### config.mk
export PLATFORM = asap7
export DESIGN_NAME = ps2_key_tracker
export DESIGN_NICKNAME = d
export VERILOG_FILES = /design/src/rtl/ps2_key_tracker.sv
export SDC_FILE = /design/constraint.sdc
export NUM_CORES = 1
export LEC_CHECK = 0
export BUFFER_PORTS_ARGS = -buffer_cell BUFx2_ASAP7_75t_R
export CAP_MARGIN = 25
export CORE_MARGIN = 1.2
export CORE_UTILIZATION = 30
export CORNER = TC
export CTS_CLUSTER_DIAMETER = 25
export DETAILED_ROUTE_END_ITERATION = 12
export PLACE_DENSITY_LB_ADDON = 0.3
export SLEW_MARGIN = 15
export SYNTH_ARGS = -nofsm -noshare
export SYNTH_HDL_FRONTEND = slang
export SYNTH_SLANG_ARGS = --single-unit
### constraint.sdc
# times in ps, capacitances in fF
create_clock -name Clock -period 270 [get_ports Clock]
set_clock_uncertainty 10 [all_clocks]
set_input_delay 54 -clock Clock [delete_from_list [all_inputs] [get_ports Clock]]
set_output_delay 54 -clock Clock [all_outputs]
set_load 5 [all_outputs]
### src/rtl/ps2_key_tracker.sv
// ps2_key_tracker: PS/2 keyboard frame receiver, E0/F0 prefix decoder and
// per-key held/released tracker, all in the system clock domain.
// Optional feature macro: PS2_PARITY_CHECK_EN (enables odd-parity checking).
module ps2_key_tracker #(
    parameter int unsigned                NUM_KEYS       = 4,
    parameter logic [NUM_KEYS*9-1:0]      KEYMAP         = {9'h023, 9'h01B, 9'h01C, 9'h01D},
    parameter int unsigned                SYNC_STAGES    = 2,
    parameter int unsigned                TIMEOUT_CYCLES = 50000
) (
    input  logic                Clock,
    input  logic                ResetN,
    input  logic                Ps2Clk,
    input  logic                Ps2Data,
    output logic [NUM_KEYS-1:0] KeyDown,
    output logic                ScanValid,
    output logic [7:0]          ScanCode,
    output logic                ScanBreak,
    output logic                ScanExt,
    output logic                FrameErr
);

    localparam int unsigned WD_W = $clog2(TIMEOUT_CYCLES);

    typedef enum logic [1:0] {
        S_IDLE,
        S_DATA,
        S_PARITY,
        S_STOP
    } state_t;

    logic [SYNC_STAGES-1:0] r_clk_sync;
    logic [SYNC_STAGES-1:0] r_data_sync;
    logic                   r_clk_prev;

    state_t                 r_state;
    logic [2:0]             r_bitcnt;
    logic [7:0]             r_shift;
    logic [WD_W-1:0]        r_wdog;
    logic                   r_ext;
    logic                   r_brk;

    logic [NUM_KEYS-1:0]    r_keydown;
    logic                   r_scan_valid;
    logic [7:0]             r_scan_code;
    logic                   r_scan_break;
    logic                   r_scan_ext;
    logic                   r_frame_err;

    logic                   w_clk_s;
    logic                   w_data_s;
    logic                   w_fall;
    logic                   w_par_ok;
    logic                   w_frame_ok;

`ifdef PS2_PARITY_CHECK_EN
    logic                   r_parity;
`endif

    // Synchronisers for both pins, preset high (idle bus level)
    always_ff @(posedge Clock or negedge ResetN) begin
        if (!ResetN) begin
            r_clk_sync  <= '1;
            r_data_sync <= '1;
            r_clk_prev  <= 1'b1;
        end else begin
            r_clk_sync  <= {r_clk_sync[SYNC_STAGES-2:0], Ps2Clk};
            r_data_sync <= {r_data_sync[SYNC_STAGES-2:0], Ps2Data};
            r_clk_prev  <= r_clk_sync[SYNC_STAGES-1];
        end
    end

    // Falling-edge detect and stop/parity qualification of the current frame
    always_comb begin
        w_clk_s  = r_clk_sync[SYNC_STAGES-1];
        w_data_s = r_data_sync[SYNC_STAGES-1];
        w_fall   = r_clk_prev & ~w_clk_s;
`ifdef PS2_PARITY_CHECK_EN
        w_par_ok = ^{r_shift, r_parity};
`else
        w_par_ok = 1'b1;
`endif
        w_frame_ok = w_data_s & w_par_ok;
    end

    // Frame FSM, watchdog, prefix decoder and key table with registered outputs
    always_ff @(posedge Clock or negedge ResetN) begin
        if (!ResetN) begin
            r_state      <= S_IDLE;
            r_bitcnt     <= '0;
            r_shift      <= '0;
            r_wdog       <= '0;
            r_ext        <= 1'b0;
            r_brk        <= 1'b0;
            r_keydown    <= '0;
            r_scan_valid <= 1'b0;
            r_scan_code  <= '0;
            r_scan_break <= 1'b0;
            r_scan_ext   <= 1'b0;
            r_frame_err  <= 1'b0;
`ifdef PS2_PARITY_CHECK_EN
            r_parity     <= 1'b0;
`endif
        end else begin
            r_scan_valid <= 1'b0;
            r_frame_err  <= 1'b0;

            if (w_fall || r_state == S_IDLE) begin
                r_wdog <= '0;
            end else if (r_wdog == WD_W'(TIMEOUT_CYCLES - 1)) begin
                // Watchdog expiry: abandon the partial frame and any prefixes
                r_wdog      <= '0;
                r_state     <= S_IDLE;
                r_frame_err <= 1'b1;
                r_ext       <= 1'b0;
                r_brk       <= 1'b0;
            end else begin
                r_wdog <= r_wdog + 1'b1;
            end

            if (w_fall) begin
                case (r_state)
                    S_IDLE: begin
                        if (!w_data_s) begin
                            r_state  <= S_DATA;
                            r_bitcnt <= '0;
                        end
                    end
                    S_DATA: begin
                        r_shift <= {w_data_s, r_shift[7:1]};
                        if (r_bitcnt == 3'd7) begin
                            r_state <= S_PARITY;
                        end else begin
                            r_bitcnt <= r_bitcnt + 1'b1;
                        end
                    end
                    S_PARITY: begin
`ifdef PS2_PARITY_CHECK_EN
                        r_parity <= w_data_s;
`endif
                        r_state  <= S_STOP;
                    end
                    S_STOP: begin
                        r_state <= S_IDLE;
                        if (!w_frame_ok) begin
                            r_frame_err <= 1'b1;
                            r_ext       <= 1'b0;
                            r_brk       <= 1'b0;
                        end else if (r_shift == 8'hE0) begin
                            r_ext <= 1'b1;
                        end else if (r_shift == 8'hF0) begin
                            r_brk <= 1'b1;
                        end else begin
                            r_scan_valid <= 1'b1;
                            r_scan_code  <= r_shift;
                            r_scan_break <= r_brk;
                            r_scan_ext   <= r_ext;
                            r_ext        <= 1'b0;
                            r_brk        <= 1'b0;
                            for (int unsigned i = 0; i < NUM_KEYS; i++) begin
                                if (KEYMAP[9*i +: 9] == {r_ext, r_shift}) begin
                                    r_keydown[i] <= ~r_brk;
                                end
                            end
                        end
                    end
                    default: r_state <= S_IDLE;
                endcase
            end
        end
    end

    // Output ports
    always_comb begin
        KeyDown   = r_keydown;
        ScanValid = r_scan_valid;
        ScanCode  = r_scan_code;
        ScanBreak = r_scan_break;
        ScanExt   = r_scan_ext;
        FrameErr  = r_frame_err;
    end

endmodule
Yosys cells after proc, flatten, opt, wreduce, memory -nomap -nowiden
Cells that the tools add are included.
{"block": "word_totals", "in_bits": 4, "regBits": 52, "word_cells": 83, "out_inout_bits": 16}
{"block": "op_classes", "eq_ne": 13, "mux": 35, "n_reduce_logical": 10, "add_sub_neg": 2, "bitwise": 5}
{"operator": "16-bit 2-to-1 mux", "count": 2}
{"operator": "5-bit by 9-bit equality test with 1-bit output, first input constant", "count": 3}
{"operator": "1-bit 2-to-1 mux", "count": 24}
{"operator": "6-bit AND reduction", "count": 4}
{"operator": "16-bit by 1-bit adder with 16-bit output, second input constant", "count": 1}
{"operator": "16-bit equality test, second input constant", "count": 1}
{"operator": "8-bit equality test, second input constant", "count": 2}
{"operator": "2-bit 2-to-1 mux", "count": 5}
{"operator": "6-bit by 9-bit equality test with 1-bit output, first input constant", "count": 1}
{"operator": "2-bit case mux with 4 select lines", "count": 1}
{"operator": "3-bit 2-to-1 mux", "count": 2}
{"operator": "3-bit case mux with 2 select lines", "count": 1}
{"operator": "5-bit AND reduction", "count": 1}
{"operator": "2-bit equality test, second input constant", "count": 2}
{"operator": "2-bit inequality test, second input constant", "count": 2}
{"operator": "1-bit NOT", "count": 4}
{"operator": "4-bit AND reduction", "count": 1}
{"operator": "3-bit by 1-bit adder with 3-bit output, second input constant", "count": 1}
{"operator": "3-bit equality test, second input constant", "count": 1}
{"operator": "2-bit by 1-bit equality test with 1-bit output, second input constant", "count": 1}
{"operator": "2-bit zero test", "count": 1}
{"operator": "2-bit AND reduction", "count": 1}
{"operator": "2-bit nonzero test", "count": 1}
{"operator": "1-bit AND", "count": 1}
{"operator": "1-bit logical OR", "count": 1}

Depth between registers and ports, before layout
Gate-level depths: netlist of the first run.
{"block": "logic_depth", "ltp_word": 9, "depth_mapped": 7, "ltp_nobuf": 6}

Worst setup path before layout of the first run
No wires, ideal clock.
{"block": "synth_path", "kind": "reg2reg", "startpoint": "register r_wdog[0]", "endpoint": "register r_wdog[15]", "setup_slack_ps": -24.0, "required_time_ps": 241.1, "setup_time_ps": 18.9, "path_stages_with_launch": 6, "arrival_time_ps": 265.1, "path_buffers": 0, "cell_sequence": "DFFASRHQNx1 OR3x1 OR3x1 OR5x1 XOR2x2 AND2x2"}
{"block": "synth_via", "elab_chain_len": 3}
{"element": "start, declared", "line": "38", "source": "logic [WD_W-1:0] r_wdog;"}
{"element": "start signal, assigned", "line": "117", "source": "r_wdog <= r_wdog + 1'b1;"}
{"element": "16-bit by 1-bit adder with 16-bit output / 16-bit equality test (equally long branches)", "line": "117, 109"}
{"element": "16-bit 2-to-1 mux *", "line": "109", "source": "end else if (r_wdog == WD_W'(TIMEOUT_CYCLES - 1)) begin"}
{"element": "16-bit 2-to-1 mux *", "line": "107", "source": "if (w_fall || r_state == S_IDLE) begin"}
Mark *: on every way between the ends. The rest lies on a longest branch, timed or not.
A chain may end at the register's enable or synchronous reset.

Final worst setup path of the first run
{"block": "layout_path", "startpoint": "register r_wdog[3]", "endpoint": "register r_wdog[14]"}
Same word-level chain as after synthesis.

==> results of run 1 <==
metrics by stage:
stage          setup TNS [ps]  instance area (sq um)  cells
2_1_floorplan           -81.2                   39.3    300
3_3_place_gp            -11.4                   45.2    425
3_5_place_dp            -16.1                   45.2    425
4_1_cts                 -8.56                   46.7    438
5_1_grt                 -26.3                   46.9    440
6_report                -8.71                   46.9    440
critical path, cell delays in order (launching register included):
cell         delay, ps
DFFASRHQNx1         71
OR4x1               45
OR3x1               38
OR4x1               42
XOR2x2              36
AND2x2              19
how the worst min path moves through the flow:
| stage | startpoint | end | slack (ps) | cells after the start |
|---|---|---|---|---|
| after CTS | ResetN | FrameErr$_DFF_PN0_ | 6 | 1 |
| after detailed placement | r_clk_sync[0]$_DFF_PN1_ | r_clk_sync[1]$_DFF_PN1_ | 37 | 1 |
| final | ResetN | r_bitcnt[2]$_DFFE_PN0P_ | 5 | 1 |
| after global routing | ResetN | r_bitcnt[2]$_DFFE_PN0P_ | 7 | 1 |
| after floorplan | ResetN | r_clk_prev$_DFF_PN1_ | 17 | 0 |
| after global placement | r_clk_sync[0]$_DFF_PN1_ | r_clk_sync[1]$_DFF_PN1_ | 38 | 1 |
cell type report:
type	count	area [sq um]	area share [%]
Clock buffer	8	1.09	2.33
Inverter	41	1.84	3.91
Multi-Input combinational cell	148	14.7	31.2
Sequential cell	52	19.7	42.0
Tap cell	80	2.33	4.97
Tie cell	52	2.27	4.85
Timing Repair Buffer	59	5.03	10.7
state kept, by name (all words and copies together) (netlist names):
register / cells
FrameErr: 1
KeyDown: 4
ScanBreak: 1
ScanCode: 8
ScanExt: 1
ScanValid: 1
r_bitcnt: 3
r_brk: 1
r_clk_prev: 1
r_clk_sync: 2
r_data_sync: 2
r_ext: 1
r_shift: 8
r_state: 2
r_wdog: 16
routing by layer:
layer / up-vias / wire length, um
M7: - / 0
M5: 0 / 6
M6: 0 / 0
M1: 983 / -
M2: 1432 / 259
M4: 11 / 41
M3: 79 / 327
kinds of logic after synthesis:
| kind of cell | after synthesis | synth area share [%] |
|---|---|---|
| buffers and inverters | 48 | 6.40 |
| and+or+nand+nor | 101 | 25.7 |
| xor gates and xnor gates | 3 | 1.31 |
| AOI/OAI and AO/OA | 44 | 12.8 |
| other | 1 | 0.119 |
| DFF | 52 | 53.7 |
power groups by stage:
stage	registers (mW)	clock network [mW]	logic (mW)
floorplan	0.245	0	0.128
global placement	0.234	0	0.186
detailed placement	0.234	0	0.187
CTS	0.229	0.150	0.189
global route	0.231	0.156	0.198
finish	0.229	0.148	0.188
repair_timing:
item / CTS / global route
gates cloned: 0 / 1
hold buffers: 4 / 0
setup buffers: 1 / 1
gates resized for setup: 0 / 4
endpoints found under the hold margin: 2 / 0
pin swaps: 6 / 4
setup endpoints to repair: 3 / 22
cell usage in the layout (no fill, tap or decap), drive strengths merged, types with 2 or more instances in the layout:
cell type / count
AND3: 14
XOR2: 3
AND4: 3
OAI22: 2
BUF: 67
NAND2: 35
AO21: 7
OA21: 26
INV: 41
AND2: 5
DFFASRHQN: 52
OR3: 17
OR2: 8
OAI21: 3
OR4: 8
AOI21: 3
TIEHI: 52
NOR2: 4
OR5: 5
==> impl_metrics.py, run 1 <==
metrics = {
    "run_status": {
        "status": "finished, violations left",
        "violations": "negative setup slack",
    },
    "floorplanning": {
        "core_sq_um": 118,
        "row_count": 40,
        "die_area_sq_um": 181,
        "die_h_um": 13.5,
        "die_w_um": 13.5,
        "start_util_pct": 31.0,
        "io_pins": 20,
    },
    "sta": {
        "max_freq_ghz": 3.64,
        "fin_crit_ps": 275,
        "period_share_pct": 102,
        "hold_viol": 0,
        "slew_headroom_pct": 57.8,
        "worst_slack_ps": -4.72,
        "rsz0062_at_grt": "yes",
        "holdWs_ps": 5.12,
        "tightest_slew_ps": 135,
        "setup_viol": 3,
        "maxSlewViolCount": 0,
    },
    "critical_path": {
        "crit_required_ps": 305,
        "worstPathMaxFanout": 4,
        "crit_type": "reg2reg",
        "r2r_end": "r_wdog[14]$_DFF_PN0_",
        "worstReg2RegStart": "r_wdog[3]$_DFF_PN0_",
        "cp-end-kind": "flop",
        "crit_start": "r_wdog[3]$_DFF_PN0_",
        "r2r_cells": 5,
        "r2r_slack_ps": -5,
        "crit_path_end": "r_wdog[14]$_DFF_PN0_",
        "arrival_ps": 310,
        "critical_path.startpoint_type": "flop",
    },
    "cells_and_area": {
        "fillers": 590,
        "diodes": 0,
        "nets": 363,
        "final_core_util_pct": 39.6,
        "area_growth_pct": 27.9,
        "drive_above_1_share_pct": 32.2,
    },
    "synth": {
        "seq_area_frac_synth_pct": 53.7,
        "synth.distinct_cells": 26,
        "yosysTopAreaCell": "DFFASRHQNx1",
        "synthArstFlopShare_pct": 100,
        "ys.flop_type": "DFFASRHQNx1",
        "yosys-top-cells-count": "DFFASRHQNx1 (52), INVx1 (40), NAND2x1 (35)",
        "synth.most_common_cell": "DFFASRHQNx1",
        "syn-cell-area_sq_um": 36.7,
        "yosysWarnings": 1,
        "netlist_instances": 249,
        "synth_top_area_share_pct": 53.7,
        "ys_ff_latch": 52,
        "synthTopCellsByArea": "DFFASRHQNx1 (54%), NAND2x1 (8.3%), OA21x2 (7.2%), INVx1 (4.8%), OR3x1 (4.1%)",
        "syn-mean-instance-area_sq_um": 0.147,
    },
    "pwr": {
        "clkPwrFrac_pct": 26.2,
        "power_mw": 0.565,
        "ir_drop_mv": 6.21,
        "p_sw_share_pct": 35.3,
        "pwr-share-seq_pct": 40.5,
        "p_int_mw": 0.365,
        "pwr-share-comb_pct": 33.3,
        "power.switching_mw": 0.199,
        "cellLeakagePower_nw": 35.6,
        "pwr_density_cell_nw_per_um2": 12000,
    },
    "clocking": {
        "clkLatencyLatePin_ps": 58,
        "clk_pin_slew_ps": 28,
        "clk_path_buf_depth": 2,
        "clock-sinks": 52,
        "cts_tree": "built",
        "h-tree-depth": 2,
        "cts_root_buffer": "BUFx4",
        "cts_buffers": 5,
    },
    "drt": {
        "routed_wl_um": 634,
        "drtPass1Iterations": 2,
        "vias": 2505,
        "drt_iter0_markers": 65,
        "wl_per_cell_um": 1.44,
        "drc_errors": 0,
        "routed_via_density": 5.69,
        "ant_nets": 0,
    },
    "worst_hold_path": {
        "hold_class": "in2async",
    },
    "global_routing": {
        "grt_remaining_overflow": 0,
        "grt_pass1_vias": 2344,
        "grt_busiest_layer": "M2",
        "grt_use_total_pct": 4.41,
        "globalRoutem4Util_pct": 1.38,
        "grt_pass1_wl_mm": 1.06,
        "grt_max_degree": 29,
        "m2_usage_pct": 10.1,
        "grtUsagem3_pct": 9.09,
    },
    "placement": {
        "place_worst_setup_slack_ps": -10.0,
        "numPortBuffers": 19,
        "gp_congestion": 0.513,
        "dp.final_hpwl_um": 469,
    },
    "run": {
        "max_cap_viol_count": 0,
    },
}
Power figures use the tool's default switching activity.
==> run 2, diff against run 1 <==
- ABC_AREA: not set -> 1
- TNS_END_PERCENT: not set -> 10
==> run 2 against run 1 <==
Against the previous run:
- the run now ends clean
- flip-flop and latch count did not move
- worst hold slack improved by 2.3 ps
- clock-buffer cell count fell by 1
- synthesized area rose by 19%
- sequential power fell by 7%
- routed wire length rose by 6.5%
- global-route usage fell by 0.17 points
==> impl_metrics.py, run 2 <==
metrics = {
    "run_status": {
        "status": "finished, final reports clean",
    },
    "clocking": {
        "cts_root_buffer": "BUFx4",
        "clk_pin_slew_ps": 28,
        "cts_buffers": 5,
        "h-tree-depth": 2,
        "clock-sinks": 52,
        "clkLatencyLatePin_ps": 59,
        "clk_path_buf_depth": 2,
        "cts_tree": "built",
    },
    "drt": {
        "routed_via_density": 5.27,
        "drc_errors": 0,
        "vias": 2636,
        "drt_iter0_markers": 25,
        "wl_per_cell_um": 1.35,
        "routed_wl_um": 675,
        "drtPass1Iterations": 4,
        "ant_nets": 0,
    },
    "critical_path": {
        "arrival_ps": 293,
        "worstPathMaxFanout": 9,
        "cp-end-kind": "flop",
        "crit_type": "reg2reg",
        "critical_path.startpoint_type": "flop",
        "crit_required_ps": 303,
    },
    "global_routing": {
        "grt_max_degree": 31,
        "grt_pass1_wl_mm": 1.15,
        "grt_remaining_overflow": 0,
        "grt_pass1_vias": 2545,
        "grt_use_total_pct": 4.24,
    },
    "floorplanning": {
        "core_sq_um": 142,
        "start_util_pct": 30.6,
        "io_pins": 20,
        "die_h_um": 14.5,
        "die_w_um": 14.5,
        "die_area_sq_um": 209,
        "row_count": 44,
    },
    "synth": {
        "yosys-top-cells-count": "INVx1 (54), DFFASRHQNx1 (52), NAND2x1 (37)",
        "yosysTopAreaCell": "DFFASRHQNx1",
        "ys_ff_latch": 52,
        "syn-cell-area_sq_um": 43.6,
        "synthArstFlopShare_pct": 100,
        "synth_top_area_share_pct": 45.2,
        "netlist_instances": 307,
        "synth.distinct_cells": 28,
        "yosysWarnings": 1,
        "synthTopCellsByArea": "DFFASRHQNx1 (45%), NAND2x1 (7.4%), NOR2x1 (7.2%), INVx1 (5.4%), OAI21x1 (5.1%)",
        "syn-mean-instance-area_sq_um": 0.142,
        "seq_area_frac_synth_pct": 45.2,
        "synth.most_common_cell": "INVx1",
        "ys.flop_type": "DFFASRHQNx1",
    },
    "sta": {
        "maxSlewViolCount": 0,
        "fin_crit_ps": 260,
        "setup_viol": 0,
        "rsz0062_at_grt": "no",
        "hold_viol": 0,
        "holdWs_ps": 7.42,
        "tightest_slew_ps": 149,
        "period_share_pct": 96.3,
        "slew_headroom_pct": 53.5,
        "max_freq_ghz": 3.85,
        "tns_ps": 0,
    },
    "cells_and_area": {
        "layout_common_cells": "INVx1 (54), DFFASRHQNx1 (52), TIEHIx1 (52)",
        "max_flop_register": "r_wdog",
        "final_common_cell": "INVx1",
        "diodes": 0,
        "drive_above_1_share_pct": 26.0,
        "largest_reg_flops": 16,
        "nets": 415,
        "area_growth_pct": 21.4,
    },
    "pwr": {
        "cellLeakagePower_nw": 38.4,
        "pwr_density_cell_nw_per_um2": 10900,
        "p_sw_share_pct": 41.2,
        "clkPwrFrac_pct": 21.9,
        "pwr-share-comb_pct": 40.7,
        "power.switching_mw": 0.237,
        "pwr-share-seq_pct": 37.4,
        "p_int_mw": 0.337,
        "ir_drop_mv": 2.83,
    },
    "placement": {
        "numPortBuffers": 19,
        "dp.final_hpwl_um": 541,
        "gp_congestion": 0.506,
    },
    "run": {
        "max_cap_viol_count": 0,
    },
    "worst_hold_path": {
        "hold_class": "in2async",
    },
}
[run 2: changes by cell type in the layout (fill, tap and decap cells not counted), sizes merged, moves of 10 or more]
| cell | before | now |
|---|---|---|
| NOR2 | 4 | 43 |
| NAND2 | 35 | 51 |
| OA21 | 26 | 5 |
| OAI21 | 3 | 19 |
| OR3 | 17 | 3 |
| NAND3 | 1 | 11 |
| INV | 41 | 60 |
[run 2: layout make-up]
| type | count | area (sq um) |
|---|---|---|
| Sequential cell | 52 | 19.7 |
| Clock inverter | 1 | 0.0729 |
| Clock buffer | 7 | 0.787 |
| Tie cell | 52 | 2.27 |
| Timing Repair Buffer | 54 | 4.62 |
| Tap cell | 88 | 2.57 |
| Multi-Input combinational cell | 187 | 20.2 |
| Fill cell | 740 | 89.5 |
| Inverter | 59 | 2.67 |
[run 2: kinds of logic (layout without fill, tap and decap cells)]
kind of cell	count (synthesis)	after routing	synth area share, %
compound gates	49	49	12.1
xor+xnor	1	1	0.368
buf+inv	67	121	8.60
flops	52	52	45.2
other cells	1	52	0.100
simple gates	137	137	33.6
[run 2: path summary, 6_finish.rpt]
path,start,to,slack [ps],cells past startpoint
hold reg to reg,r_data_sync[0]$_DFF_PN1_,r_data_sync[1]$_DFF_PN1_,36,1
max in group asynchronous,ResetN,r_wdog[2]$_DFF_PN0_,158,2
hold / removal,ResetN,r_bitcnt[0]$_DFFE_PN0P_,7,1
setup reg to reg,r_shift[4]$_DFFE_PN0P_,ScanCode[1]$_DFFE_PN0P_,10,8
setup / recovery,r_shift[4]$_DFFE_PN0P_,ScanCode[1]$_DFFE_PN0P_,10,8
min in group Clock,Ps2Data,r_data_sync[0]$_DFF_PN1_,16,3
[run 2: worst max-delay path, stage by stage (launching register included)]
cell and delay, ps:
DFFASRHQNx1 77, INVx2 16, NOR2x1 12, NAND2x1 23, NOR2x2 23, NOR3x2 29
BUFx6f 33, NAND2x2 11, OAI21x1 8
[run 2: timing repair]
action	CTS	global route
setup buffers	0	1
setup endpoints to repair	0	3
hold endpoints to repair	2	0
hold buffers	4	0
gates resized for setup	0	1
[run 2: power groups by stage]
| stage | Sequential, mW | Clock, mW | Combinational, mW |
|---|---|---|---|
| floorplan | 0.228 | 0 | 0.178 |
| global placement | 0.220 | 0 | 0.233 |
| detailed placement | 0.220 | 0 | 0.233 |
| CTS | 0.215 | 0.130 | 0.235 |
| global route | 0.217 | 0.135 | 0.246 |
| finish | 0.214 | 0.126 | 0.234 |
[run 2: layer usage]
layer  wire [um]  up-vias  global-route usage, %
M5             9        0                  0.981
M6             0        0                      0
M2           280     1471                   9.23
M4            31       16                   1.39
M1             -     1090                      -
M7             0        -                      0
M3           354       59                   8.95
[run 2: stage by stage]
step / area [sq um] / total power [mW] / cells / util [%] / setup slack [ps]
2_1_floorplan: 45.8 / 0.405 / 358 / - / 1.36
3_3_place_gp: 51.5 / 0.452 / 487 / 36.2 / 8.32
3_5_place_dp: 51.5 / 0.453 / 487 / 36.2 / 5.85
4_1_cts: 52.7 / 0.580 / 499 / 37.0 / 7.56
5_1_grt: 52.9 / 0.598 / 500 / 37.2 / 0.0856
6_report: 52.9 / 0.574 / 500 / 37.2 / 10.0
